[src/rtl/eq_serial_ctrl.sv]
// -----------------------------------------------------------------------------
// eq_serial_ctrl
//   Bit-serial equality comparator. An accepted start latches operands a and b,
//   then one bit pair is compared per cycle, LSB first. The result (eq, plus
//   the index of the lowest mismatching bit) is presented with a one-cycle
//   done pulse and held until the next result is produced.
//
// Parameters
//   W          : compared word width in bits (2..64)
//   EARLY_EXIT : 1 = stop at first mismatching bit, 0 = always scan all W bits
//
// Ports
//   clk    in   system clock, rising edge
//   reset  in   synchronous active-high reset
//   start  in   compare request, sampled only while ready=1
//   a, b   in   operands, captured on accepted start
//   ready  out  idle, able to accept start
//   busy   out  compare in progress
//   done   out  one-cycle pulse, eq/mm_idx valid
//   eq     out  1 = captured operands equal
//   mm_idx out  index of lowest mismatching bit (0 when equal)
// -----------------------------------------------------------------------------
module eq_serial_ctrl #(
  parameter int W          = 8,
  parameter int EARLY_EXIT = 1
) (
  input  logic                 clk,
  input  logic                 reset,
  input  logic                 start,
  input  logic [W-1:0]         a,
  input  logic [W-1:0]         b,
  output logic                 ready,
  output logic                 busy,
  output logic                 done,
  output logic                 eq,
  output logic [$clog2(W)-1:0] mm_idx
);

  localparam int CW = $clog2(W);
  localparam logic [CW-1:0] LAST_IDX = CW'(W - 1);

  typedef enum logic [1:0] {
    S_IDLE = 2'b00,
    S_RUN  = 2'b01,
    S_DONE = 2'b10
  } state_t;

  // Single-bit equality written as an explicit XNOR sum of products.
  function automatic logic bit_eq(input logic ai, input logic bi);
    return (~ai & ~bi) | (ai & bi);
  endfunction

  state_t          r_state;
  logic [W-1:0]    r_a;
  logic [W-1:0]    r_b;
  logic [CW-1:0]   r_cnt;
  logic            r_acc;
  logic [CW-1:0]   r_mm;
  logic            r_ready;
  logic            r_busy;
  logic            r_done;
  logic            r_eq;
  logic [CW-1:0]   r_mm_idx;

  logic            w_bit_eq;
  logic            w_acc_next;
  logic [CW-1:0]   w_mm_next;
  logic            w_exit;

  // Current bit pair under evaluation and the values the accumulators take
  // after it. A mismatch index is only recorded while the accumulator is
  // still 1, i.e. on the first mismatch of this compare.
  assign w_bit_eq   = bit_eq(r_a[r_cnt], r_b[r_cnt]);
  assign w_acc_next = r_acc & w_bit_eq;
  assign w_mm_next  = (r_acc && !w_bit_eq) ? r_cnt : r_mm;
  assign w_exit     = (r_cnt == LAST_IDX) || ((EARLY_EXIT != 0) && !w_bit_eq);

  // Control FSM with registered status outputs and result hold registers.
  always_ff @(posedge clk) begin
    if (reset) begin
      r_state  <= S_IDLE;
      r_a      <= '0;
      r_b      <= '0;
      r_cnt    <= '0;
      r_acc    <= 1'b0;
      r_mm     <= '0;
      r_ready  <= 1'b1;
      r_busy   <= 1'b0;
      r_done   <= 1'b0;
      r_eq     <= 1'b0;
      r_mm_idx <= '0;
    end else begin
      case (r_state)
        S_IDLE: begin
          if (start) begin
            r_a     <= a;
            r_b     <= b;
            r_cnt   <= '0;
            r_acc   <= 1'b1;
            r_mm    <= '0;
            r_state <= S_RUN;
            r_ready <= 1'b0;
            r_busy  <= 1'b1;
          end else begin
            r_ready <= 1'b1;
            r_busy  <= 1'b0;
          end
          r_done <= 1'b0;
        end
        S_RUN: begin
          r_acc <= w_acc_next;
          r_mm  <= w_mm_next;
          if (w_exit) begin
            // Result registers only move on DONE entry so they stay stable
            // through IDLE and the next RUN.
            r_state  <= S_DONE;
            r_busy   <= 1'b0;
            r_done   <= 1'b1;
            r_eq     <= w_acc_next;
            r_mm_idx <= w_mm_next;
          end else begin
            r_cnt <= r_cnt + CW'(1);
          end
        end
        S_DONE: begin
          r_state <= S_IDLE;
          r_done  <= 1'b0;
          r_ready <= 1'b1;
        end
        default: begin
          r_state <= S_IDLE;
          r_ready <= 1'b1;
          r_busy  <= 1'b0;
          r_done  <= 1'b0;
        end
      endcase
    end
  end

  assign ready  = r_ready;
  assign busy   = r_busy;
  assign done   = r_done;
  assign eq     = r_eq;
  assign mm_idx = r_mm_idx;

endmodule

[config.mk]
export PLATFORM = asap7
export DESIGN_NAME = eq_serial_ctrl
export DESIGN_NICKNAME = d
export VERILOG_FILES = /design/src/rtl/eq_serial_ctrl.sv
export SDC_FILE = /design/constraint.sdc
export NUM_CORES = 1
export LEC_CHECK = 0
export ABC_CLOCK_PERIOD_IN_PS = 530
export BUFFER_PORTS_ARGS = -buffer_cell BUFx2_ASAP7_75t_R
export CAP_MARGIN = 20
export CORE_UTILIZATION = 55
export CORNER = BC
export CTS_CLUSTER_DIAMETER = 25
export CTS_CLUSTER_SIZE = 10
export DETAILED_ROUTE_END_ITERATION = 10
export PLACE_DENSITY = 0.89
export SLEW_MARGIN = 10
export SYNTH_ARGS = -nofsm -noshare
export SYNTH_HDL_FRONTEND = slang
export SYNTH_SLANG_ARGS = --single-unit
[constraint.sdc]
# times in ps, capacitances in fF
create_clock -name clk -period 530 [get_ports clk]
set_input_delay 26.5 -clock clk [delete_from_list [all_inputs] [get_ports clk]]
set_output_delay 26.5 -clock clk [all_outputs]
set_load 2 [all_outputs]
# ---- Word level (Yosys, flattened, before mapping)
# Cells that the tools add are included.
dict set report classes {
  n_addsub 1
  magnitude_cmp 1
  n_eq_ne 6
  n_mux 19
  bitwise 8
  n_reduce_logical 12
}
# operator count
set ops {}
lappend ops {{one-hot mux 3 bit (2 select lines)} 2}
lappend ops {{AND reduction 2 bit} 5}
lappend ops {{two-way mux 3 bit} 3}
lappend ops {{binary-select mux 1 bit (select 3 bit)} 2}
lappend ops {{two-way mux 1 bit} 6}
lappend ops {{!= test 2 bit (second input constant)} 3}
lappend ops {{less-than comparator 3 x 4 -> 1 bit (second input constant)} 1}
lappend ops {{two-way mux 2 bit} 2}
lappend ops {{inverter 1 bit} 4}
lappend ops {{one-hot mux 1 bit (2 select lines)} 2}
lappend ops {{one-hot mux 2 bit (2 select lines)} 1}
lappend ops {{adder 3 x 1 -> 3 bit (second input constant)} 1}
lappend ops {{bitwise AND 1 bit} 3}
lappend ops {{== test 3 bit (second input constant)} 1}
lappend ops {{one-hot mux 1 bit (3 select lines)} 1}
lappend ops {{AND reduction 3 bit} 1}
lappend ops {{== test 2 x 1 -> 1 bit (second input constant)} 1}
lappend ops {{== test 2 bit (second input constant)} 1}
lappend ops {{zero test 2 bit} 1}
lappend ops {{nonzero test 2 bit} 1}
lappend ops {{OR reduction 2 bit} 1}
lappend ops {{logical AND 1 bit} 1}
lappend ops {{zero test 1 bit} 1}
lappend ops {{logical OR 1 bit} 1}
lappend ops {{bitwise OR 1 bit} 1}
dict set report word_totals {
  register_bits 32
  out_inout_bits 7
  wordCells 58
}

# ---- Logic depth before layout (Yosys ltp)
# Gate-level depths: netlist (run 1).
dict set report depth {
  ltp_word 9
  depth_mapped 10
  depth_no_buf 8
}

# ---- Worst setup path before layout (run 1)
# Ideal clock, no wire load.
dict set report synth_path {
  path_kind {register to register}
  startpoint {reg r_cnt[0]}
  endpoint {reg r_cnt[1]}
  setup_time_ps 15.0
  arrival_ps 228.5
  required_ps 515.0
  setup_slack_ps 286.5
  path_stages_with_launch 11
  path_buffers 2
  period_less_slack_ps 243.5
  cell_sequence {DFFHQNx1 BUFx6f NAND2x1 OA211x2 OR3x1 NAND2x1 XNOR2x2 BUFx6f AND3x1 OR5x1 INVx2}
}
dict set report synth_via {
  elab_chain_cells 9
  word_cells_on_any_way 17
  classes_between {1 x add/sub; 2 x eq/ne; 6 x mux; 5 x bitwise; 3 x reduce/logical}
}
# item line_no
set synth_lines {}
lappend synth_lines {{start, declared} 56} ;# logic [CW-1:0] r_cnt;
lappend synth_lines {{start signal, assigned} 122} ;# r_cnt <= r_cnt + CW'(1);
lappend synth_lines {{binary-select mux 1 bit (select 3 bit)} 73} ;# assign w_bit_eq = bit_eq(r_a[r_cnt], r_b[r_cnt]);
lappend synth_lines {{two-way mux 1 bit (not written as such)} 73}
lappend synth_lines {{inverter 1 bit} 50} ;# return (~ai & ~bi) | (ai & bi);
lappend synth_lines {{bitwise AND 1 bit} 50}
lappend synth_lines {{bitwise OR 1 bit} 50}
lappend synth_lines {{zero test 1 bit} 76} ;# assign w_exit = (r_cnt == LAST_IDX) || ((EARLY_EXIT != 0) && !w_bit_eq);
lappend synth_lines {{logical OR 1 bit} 76}
lappend synth_lines {{!= test 2 bit (no source line)} -}
lappend synth_lines {{AND reduction 3 bit (no source line)} -}
# Several ways; a longest one is shown, not always the timed one. The select of a mux whose other input is x is not followed.
# A chain may end at the register's enable or synchronous reset.

# ---- Worst setup path after layout (run 1)
dict set report layout_path {
  startpoint {reg r_cnt[0]}
  endpoint {reg r_mm_idx[0], in the netlist mm_idx[0]}
}
dict set report layout_via {
  elab_chain_cells 8
  word_cells_on_any_way 15
  classes_between {1 x eq/ne; 5 x mux; 5 x bitwise; 4 x reduce/logical}
}
# item line_no
set layout_lines {}
lappend layout_lines {{binary-select mux 1 bit (select 3 bit)} 73}
lappend layout_lines {{two-way mux 1 bit (not written as such)} 73}
lappend layout_lines {{inverter 1 bit} 50}
lappend layout_lines {{bitwise AND 1 bit} 50}
lappend layout_lines {{bitwise OR 1 bit} 50}
lappend layout_lines {{zero test 1 bit} {75, 76}}
lappend layout_lines {{logical AND 1 bit / logical OR 1 bit (equally long branches)} {75, 76}}
lappend layout_lines {{two-way mux 3 bit / AND reduction 2 bit (equally long branches)} -}
lappend layout_lines {{end signal, assigned} 120} ;# r_mm_idx <= w_mm_next;
lappend layout_lines {{end, declared} 63} ;# logic [CW-1:0] r_mm_idx;
# Several ways; a longest one is shown, not always the timed one. The select of a mux whose other input is x is not followed.

==> summary.txt, run 1 <==
Synthesis
  – Most frequent cells after synthesis: 32 x DFFHQNx1, 25 x NAND2x1, 24 x OA211x2, 14 x INVx1, 12 x OR3x1
  – Mean area per synthesized cell: 0.129 µm²
  – Register area share after synthesis: 41.2%
  – Cell variety after synth: 27
  – Async SR Flop Fraction: 0%
  – Syn Nets: 195
  – Synth area leader: DFFHQNx1
  – Yosys reg bits: 32
  – Mapped Area: 22.6 µm²
  – Post-synth top area share: between 40 and 50%
  – Synth warn: 1
  – Top-count cell post-synth: DFFHQNx1
  – Mapped Cells: 176
  – Top cells by area, synth: DFFHQNx1 41%, OA211x2 12%, NAND2x1 9.7%
  – Synth Flop Type: DFFHQNx1

Detailed routing
  – Pre-antenna DRT Iters: 3
  – DRT iter0 DRCs: 12
  – Total Wirelength: 364 µm
  – M4 Routed Length: 31 µm
  – DRC Markers: 0
  – WL/cell: 1.49 µm
  – Max layer used: M5
  – M3 wire length: 187 µm
  – Routed via count: 1,522
  – Post-route ant nets: 0
  – Wire length on M2: approximately 130 µm
  – Vias/cell: ~6.2

Critical path
  – Reg-to-reg critical path endpoint: mm_idx[0]$_SDFFE_PP0P_
  – RR Startpoint: r_cnt[0]$_SDFFE_PP0P_
  – Crit path max-delay family: compound AO/OA/AOI/OAI gates
  – Crit. End Element: register
  – CP cell instances: OA211x2, OR3x1, NAND2x1, XNOR2x2, AO21x2, NOR2x2, AO32x1
  – CP Class: register to register
  – CP required: around 560 ps
  – Crit-path max FO: 23
  – FF-to-FF path depth: 7
  – Crit path DAT: 316 ps
  – CP max stage delay: 90 ps
  – CP Buf/Inv Count: 0
  – Reg2reg setup slack: 243 ps
  – Critical Path Slowest Stage Cell: DFFHQNx1
  – Setup crit start kind: register

Clock network
  – Clk sink count: 32
  – Post_cts resized: 0
  – Skew-Pair Late Insertion Delay: 37 ps
  – H-tree lvl count: 2
  – Clock Path Buffers: 2
  – Clock transition at path regs: roughly 23 ps
  – Setup Fix Bufs, Post-CTS: 0
  – Hold_buf cts: 0
  – Clock Tree Root: BUFx2
  – Number of CTS-inserted buffers: 5
  – TritonCTS clock tree: built

Die
  – Core area: 39.6 µm²
  – DIE AREA: 70.8 µm²
  – Die Y: 8.41 µm
  – Initial core utilization: 57.2%
  – FP Rows: 23
  – Top Ports: 26
  – Die span in x: 8.41 µm

Global route
  – Tot GR Track Use: 7.06%
  – Pin count of the biggest net entering global routing: 26
  – Vias in the first global route: 1,483
  – Gr ovfl total: 0
  – Global-route wire length before repair: 625 µm

STA
  – Final period util: 54.1%
  – WHS: between 7 and 8 ps
  – Setup TNS: 0 ps
  – Final Hold Fails: 0
  – RSZ-0062 raised after global routing: false
  – Tmin final: roughly 290 ps
  – Max-slew violations: 0
  – Relative slew slack: between 50% and 60%
  – Clock skew after layout: 3.21 ps
  – Fmax: 3490 MHz
  – Worst-margin pin slew: 141 ps
  – Endpoints failing setup: 0

Power
  – Sw Share: between 30% and 40%
  – Logic pwr share: 29.2%
  – Clock power share: 27.3%
  – PwrDens: 10,500 nW/µm²
  – Seq pwr share: 43.5%
  – Sw power: 0.0822 mW
  – Int Power: between 0.15 and 0.2 mW
  – VDD IR max: 3.37 mV
  – Pleak: around 16 nW

Layout
  – Util after Layout: between 60% and 70%
  – Share of cells above drive strength 1: 45.7%
  – Area delta synth->final: 14.2%
  – Antenna fix cells: 0
  – Fin nets: approximately 220

Hold path
  – Hold path endpoint: r_a[6]$_SDFFE_PP0P_
  – Hold depth: 2
  – Hold Path Class: input pin to register
  – Hold_sp: a[6]

Outcome
  – Outcome: complete, no violations

Placed design
  – PortBufs: 25
  – Post-DP HPWL: 266 µm
  – Placer Congestion: 0.475

Run
  – Max cap viols: 0
## power by group through the flow
stage,Combinational (mW),Sequential [mW],Clock (mW)
6_report,0.0792,0.118,0.0740
5_1_grt,0.0828,0.119,0.0767
4_1_cts,0.0793,0.118,0.0740
3_5_place_dp,0.0788,0.122,0
3_3_place_gp,0.0775,0.121,0
2_1_floorplan,0.0795,0.117,0
## sequential cells by signal, indices dropped and copies added, names as in the netlist
signal	cells
eq	1
ready	1
r_mm	3
r_state	2
done	1
r_cnt	3
mm_idx	3
r_a	8
busy	1
r_acc	1
r_b	8
## layout make-up
type | instances | area (µm²)
timing repair buffer | 25 | 1.82
clock buffer | 8 | 0.948
multi-input combinational | 110 | 11.2
sequential | 32 | 9.33
fill | 221 | 13.7
tap | 46 | 1.34
inverter | 24 | 1.20
## worst max path at each step
stage                               start                      to  depth (start not counted)  slack, ps
finish              r_cnt[0]$_SDFFE_PP0P_  mm_idx[0]$_SDFFE_PP0P_                          7        243
global route        r_cnt[0]$_SDFFE_PP0P_  mm_idx[1]$_SDFFE_PP0P_                          7        234
CTS                 r_cnt[0]$_SDFFE_PP0P_  mm_idx[0]$_SDFFE_PP0P_                          7        245
detailed placement  r_cnt[0]$_SDFFE_PP0P_  mm_idx[0]$_SDFFE_PP0P_                          7        245
global placement    r_cnt[0]$_SDFFE_PP0P_  mm_idx[0]$_SDFFE_PP0P_                          7        251
floorplan           r_cnt[0]$_SDFFE_PP0P_   r_cnt[1]$_SDFFE_PP0P_                         10        287
## layout by cell type (no fill, tap or decap), drive strengths merged
cell type	netlist	layout
BUF	10	33
DFFHQN	32	32
NAND2	25	25
OA211	24	24
INV	24	24
OR3	12	12
NOR2	10	10
OR2	9	9
OA21	6	6
AND3	4	4
AO21	4	4
AND2	3	3
AO32	3	3
OAI22	3	3
XNOR2	1	1
AND4	1	1
OA22	1	1
NOR3	1	1
OR5	1	1
AO22	1	1
AOI21	1	1
## worst reg2reg max path: stages, from the launching register on
cell and delay [ps]:
DFFHQNx1 90, OA211x2 50, OR3x1 23, NAND2x1 11, XNOR2x2 39, AO21x2 33, NOR2x2 12, AO32x1 20
## per-stage QoR
step / cells / setup WS, ps / cell area [µm²] / power [mW]
after floorplan: 176 / 287 / 22.6 / 0.197
after global placement: 237 / 251 / 24.9 / 0.199
after detailed placement: 237 / 245 / 24.9 / 0.200
after CTS: 245 / 245 / 25.8 / 0.271
after global routing: 245 / 234 / 25.8 / 0.278
final: 245 / 243 / 25.8 / 0.271
## routing by layer
layer / vias to the layer above / global-route usage, %
M1: 637 / -
M2: 810 / 13.3
M3: 61 / 15.0
M4: 14 / 3.78
M5: 0 / 2.27
M6: 0 / 0
M7: - / 0
## cell families (layout without fill, tap and decap cells)
| logic type | count (synthesis) | after routing | share of synthesized area (%) |
|---|---|---|---|
| compound gates | 43 | 43 | 22.0 |
| simple gates | 66 | 66 | 26.8 |
| xor+xnor | 1 | 1 | 0.709 |
| flops | 32 | 32 | 41.2 |
| buf+inv | 34 | 57 | 9.28 |
(Power assumes the default switching activity.)
==> run 2, diff against run 1 <==
--- a/config.mk
+++ b/config.mk
@@ -5,7 +5,7 @@
 export SDC_FILE = /design/constraint.sdc
 export NUM_CORES = 1
 export LEC_CHECK = 0
-export ABC_CLOCK_PERIOD_IN_PS = 530
+export ABC_CLOCK_PERIOD_IN_PS = 280
 export BUFFER_PORTS_ARGS = -buffer_cell BUFx2_ASAP7_75t_R
 export CAP_MARGIN = 20
 export CORE_UTILIZATION = 55
==> constraint.sdc (replaced) <==
# times in ps, capacitances in fF
create_clock -name clk -period 280 [get_ports clk]
set_input_delay 14 -clock clk [delete_from_list [all_inputs] [get_ports clk]]
set_output_delay 14 -clock clk [all_outputs]
set_load 2 [all_outputs]
==> summary.txt, run 2 (synthesis gave the netlist of run 1 again) <==
Outcome
  – Outcome: complete, no violations (unchanged)

STA
  – Relative slew slack: 57.9% (was 55.9%)
  – Max-slew violations: 0 (unchanged)
  – Worst-margin pin slew: 135 ps (was 141 ps)
  – Clock skew after layout: 2.99 ps (was 3.21 ps)
  – Setup TNS: 0 ps (unchanged)
  – Fmax: 3930 MHz (was 3490 MHz)
  – RSZ-0062 raised after global routing: false (unchanged)
  – Endpoints failing setup: 0 (unchanged)
  – Final Hold Fails: 0 (unchanged)
  – Final period util: 90.8% (was 54.1%)
  – Tmin final: 254 ps (was 287 ps)

Clock network
  – Number of CTS-inserted buffers: 5 (unchanged)
  – H-tree lvl count: 2 (unchanged)
  – Clock transition at path regs: 22 ps (was 23 ps)
  – Setup Fix Bufs, Post-CTS: 0 (unchanged)
  – Clock Tree Root: BUFx2 (unchanged)
  – Clock Path Buffers: 2 (unchanged)
  – Skew-Pair Late Insertion Delay: 38 ps (was 37 ps)
  – Clk sink count: 32 (unchanged)
  – Post_cts resized: 0 (unchanged)
  – TritonCTS clock tree: built (unchanged)
  – Hold_buf cts: 9 (was 0)

Critical path
  – RR Startpoint: r_cnt[1]$_SDFFE_PP0P_ (was r_cnt[0]$_SDFFE_PP0P_)
  – Reg2reg setup slack: 26 ps (was 243 ps)
  – FF-to-FF path depth: 8 (was 7)
  – Critical Path Slowest Stage Cell: DFFHQNx1 (unchanged)
  – Crit-path max FO: 13 (was 23)
  – Crit. End Element: register (unchanged)
  – Reg-to-reg critical path endpoint: mm_idx[1]$_SDFFE_PP0P_ (was mm_idx[0]$_SDFFE_PP0P_)
  – CP max stage delay: 60 ps (was 90 ps)
  – Setup crit start kind: register (unchanged)
  – CP Class: register to register (unchanged)
  – Crit path DAT: 284 ps (was 316 ps)
  – CP cell instances: INVx2, OA211x2, OR3x1, NAND2x1, XNOR2x2, AO21x2, NOR2x2, AO32x1 (was OA211x2, OR3x1, NAND2x1, XNOR2x2, AO21x2, NOR2x2, AO32x1)
  – CP required: 310 ps (was 559 ps)

Detailed routing
  – M4 Routed Length: 37 µm (was 31 µm)
  – Total Wirelength: 400 µm (was 364 µm)
  – Pre-antenna DRT Iters: 4 (was 3)
  – DRT iter0 DRCs: 53 (was 12)
  – M3 wire length: 211 µm (was 187 µm)
  – Vias/cell: 6.19 (was 6.21)
  – Post-route ant nets: 0 (unchanged)
  – WL/cell: 1.56 µm (was 1.49 µm)
  – Routed via count: 1,584 (was 1,522)
  – Wire length on M2: 135 µm (was 132 µm)
  – DRC Markers: 0 (unchanged)

Global route
  – Pin count of the biggest net entering global routing: 24 (was 26)
  – Vias in the first global route: 1,578 (was 1,483)
  – Global-route wire length before repair: 672 µm (was 625 µm)
  – Tot GR Track Use: 7.72% (was 7.06%)
  – Gr ovfl total: 0 (unchanged)

Placed design
  – PortBufs: 25 (unchanged)
  – Area after DPL: 25.1 µm² (was 24.9 µm²)
  – Placer Congestion: 0.482 (was 0.475)
  – Post-DP HPWL: 289 µm (was 266 µm)

Layout
  – Antenna fix cells: 0 (unchanged)
  – Filler Cell Count: 220 (was 221)
  – Commonest cells after routing, fill and taps aside: 39 x BUFx2, 32 x DFFHQNx1, 25 x NAND2x1, 24 x OA211x2, 14 x INVx1 (was 32 x DFFHQNx1, 30 x BUFx2, 25 x NAND2x1, 24 x OA211x2, 14 x INVx1)
  – Area delta synth->final: 18.1% (was 14.2%)
  – Design area: 26.7 µm² (was 25.8 µm²)
  – Share of cells above drive strength 1: 48.6% (was 45.7%)
  – Biggest regs: r_a x8, r_b x8 (unchanged)
  – Fin nets: 228 (was 217)
  – Leading cell type in the layout, fill and taps excluded: BUFx2 (was DFFHQNx1)

Die
  – Core area: 39.6 µm² (unchanged)
  – Top Ports: 26 (unchanged)
  – FP Rows: 23 (unchanged)
  – Die Y: 8.41 µm (unchanged)
  – Die span in x: 8.41 µm (unchanged)
  – Initial core utilization: 57.2% (unchanged)
  – DIE AREA: 70.8 µm² (unchanged)

Power
  – VDD IR max: 5.42 mV (was 3.37 mV)
  – Pleak: 16.7 nW (was 15.9 nW)
  – PwrDens: 19,500 nW/µm² (was 10,500 nW/µm²)

Hold path
  – Hold path endpoint: r_b[4]$_SDFFE_PP0P_ (was r_a[6]$_SDFFE_PP0P_)
  – Hold depth: 3 (was 2)
  – Hold_sp: b[4] (was a[6])
  – Hold Path Class: input pin to register (unchanged)

Run
  – Max cap viols: 0 (unchanged)
## run 2: how the worst max path moves through the flow
stage                          start                      to  cells past startpoint
2_1_floorplan  r_cnt[0]$_SDFFE_PP0P_   r_cnt[1]$_SDFFE_PP0P_                     10
3_3_place_gp   r_cnt[1]$_SDFFE_PP0P_  mm_idx[1]$_SDFFE_PP0P_                      8
3_5_place_dp   r_cnt[1]$_SDFFE_PP0P_  mm_idx[1]$_SDFFE_PP0P_                      8
4_1_cts        r_cnt[1]$_SDFFE_PP0P_  mm_idx[1]$_SDFFE_PP0P_                      8
5_1_grt        r_cnt[1]$_SDFFE_PP0P_  mm_idx[0]$_SDFFE_PP0P_                      8
6_report       r_cnt[1]$_SDFFE_PP0P_  mm_idx[1]$_SDFFE_PP0P_                      8
## run 2: metrics by stage
step / hold WS (ps) / setup slack (ps) / instances / utilization (%) / power, mW
floorplan: 23.9 / 36.5 / 176 / - / 0.373
global placement: 36.2 / 31.2 / 239 / 63.5 / 0.380
detailed placement: 36.6 / 23.7 / 239 / 63.5 / 0.384
CTS: 5.22 / 26.8 / 256 / 67.5 / 0.521
global route: 3.63 / 16.3 / 256 / 67.5 / 0.535
finish: 6.25 / 25.7 / 256 / 67.5 / 0.521
## run 2: power by group
group | total (mW) | internal (mW) | switching [mW]
combinational | 0.165 | 0.0807 | 0.0844
sequential | 0.215 | 0.200 | 0.0149
clock | 0.141 | 0.0805 | 0.0603
total | 0.521 | 0.361 | 0.160
## run 2: layout make-up
type                       instances  area (µm²)  share of cell area, %
clock buffer                       8       0.948                   3.55
inverter                          24        1.20                   4.47
multi-input combinational        110        11.2                   41.9
sequential                        32        9.33                   34.9
tap                               46        1.34                   5.02
timing repair buffer              36        2.71                   10.1
## run 2: critical path: cells and delay by family (launching register included)
kind / cells / cell delay [ps]
flip-flops: 1 / 60
buffers and inverters: 1 / 17
AO/OA/AOI/OAI: 3 / 84
AND/OR/NAND/NOR: 3 / 44
XOR/XNOR: 1 / 40
## run 2: per-layer routing
metal	GRT usage, %	part of all wire, %	up-vias
M7	0	0	-
M6	0	0	0
M5	3.02	3.8	0
M4	3.54	9.3	14
M3	17.0	53	83
M2	14.0	34	828
M1	-	-	659
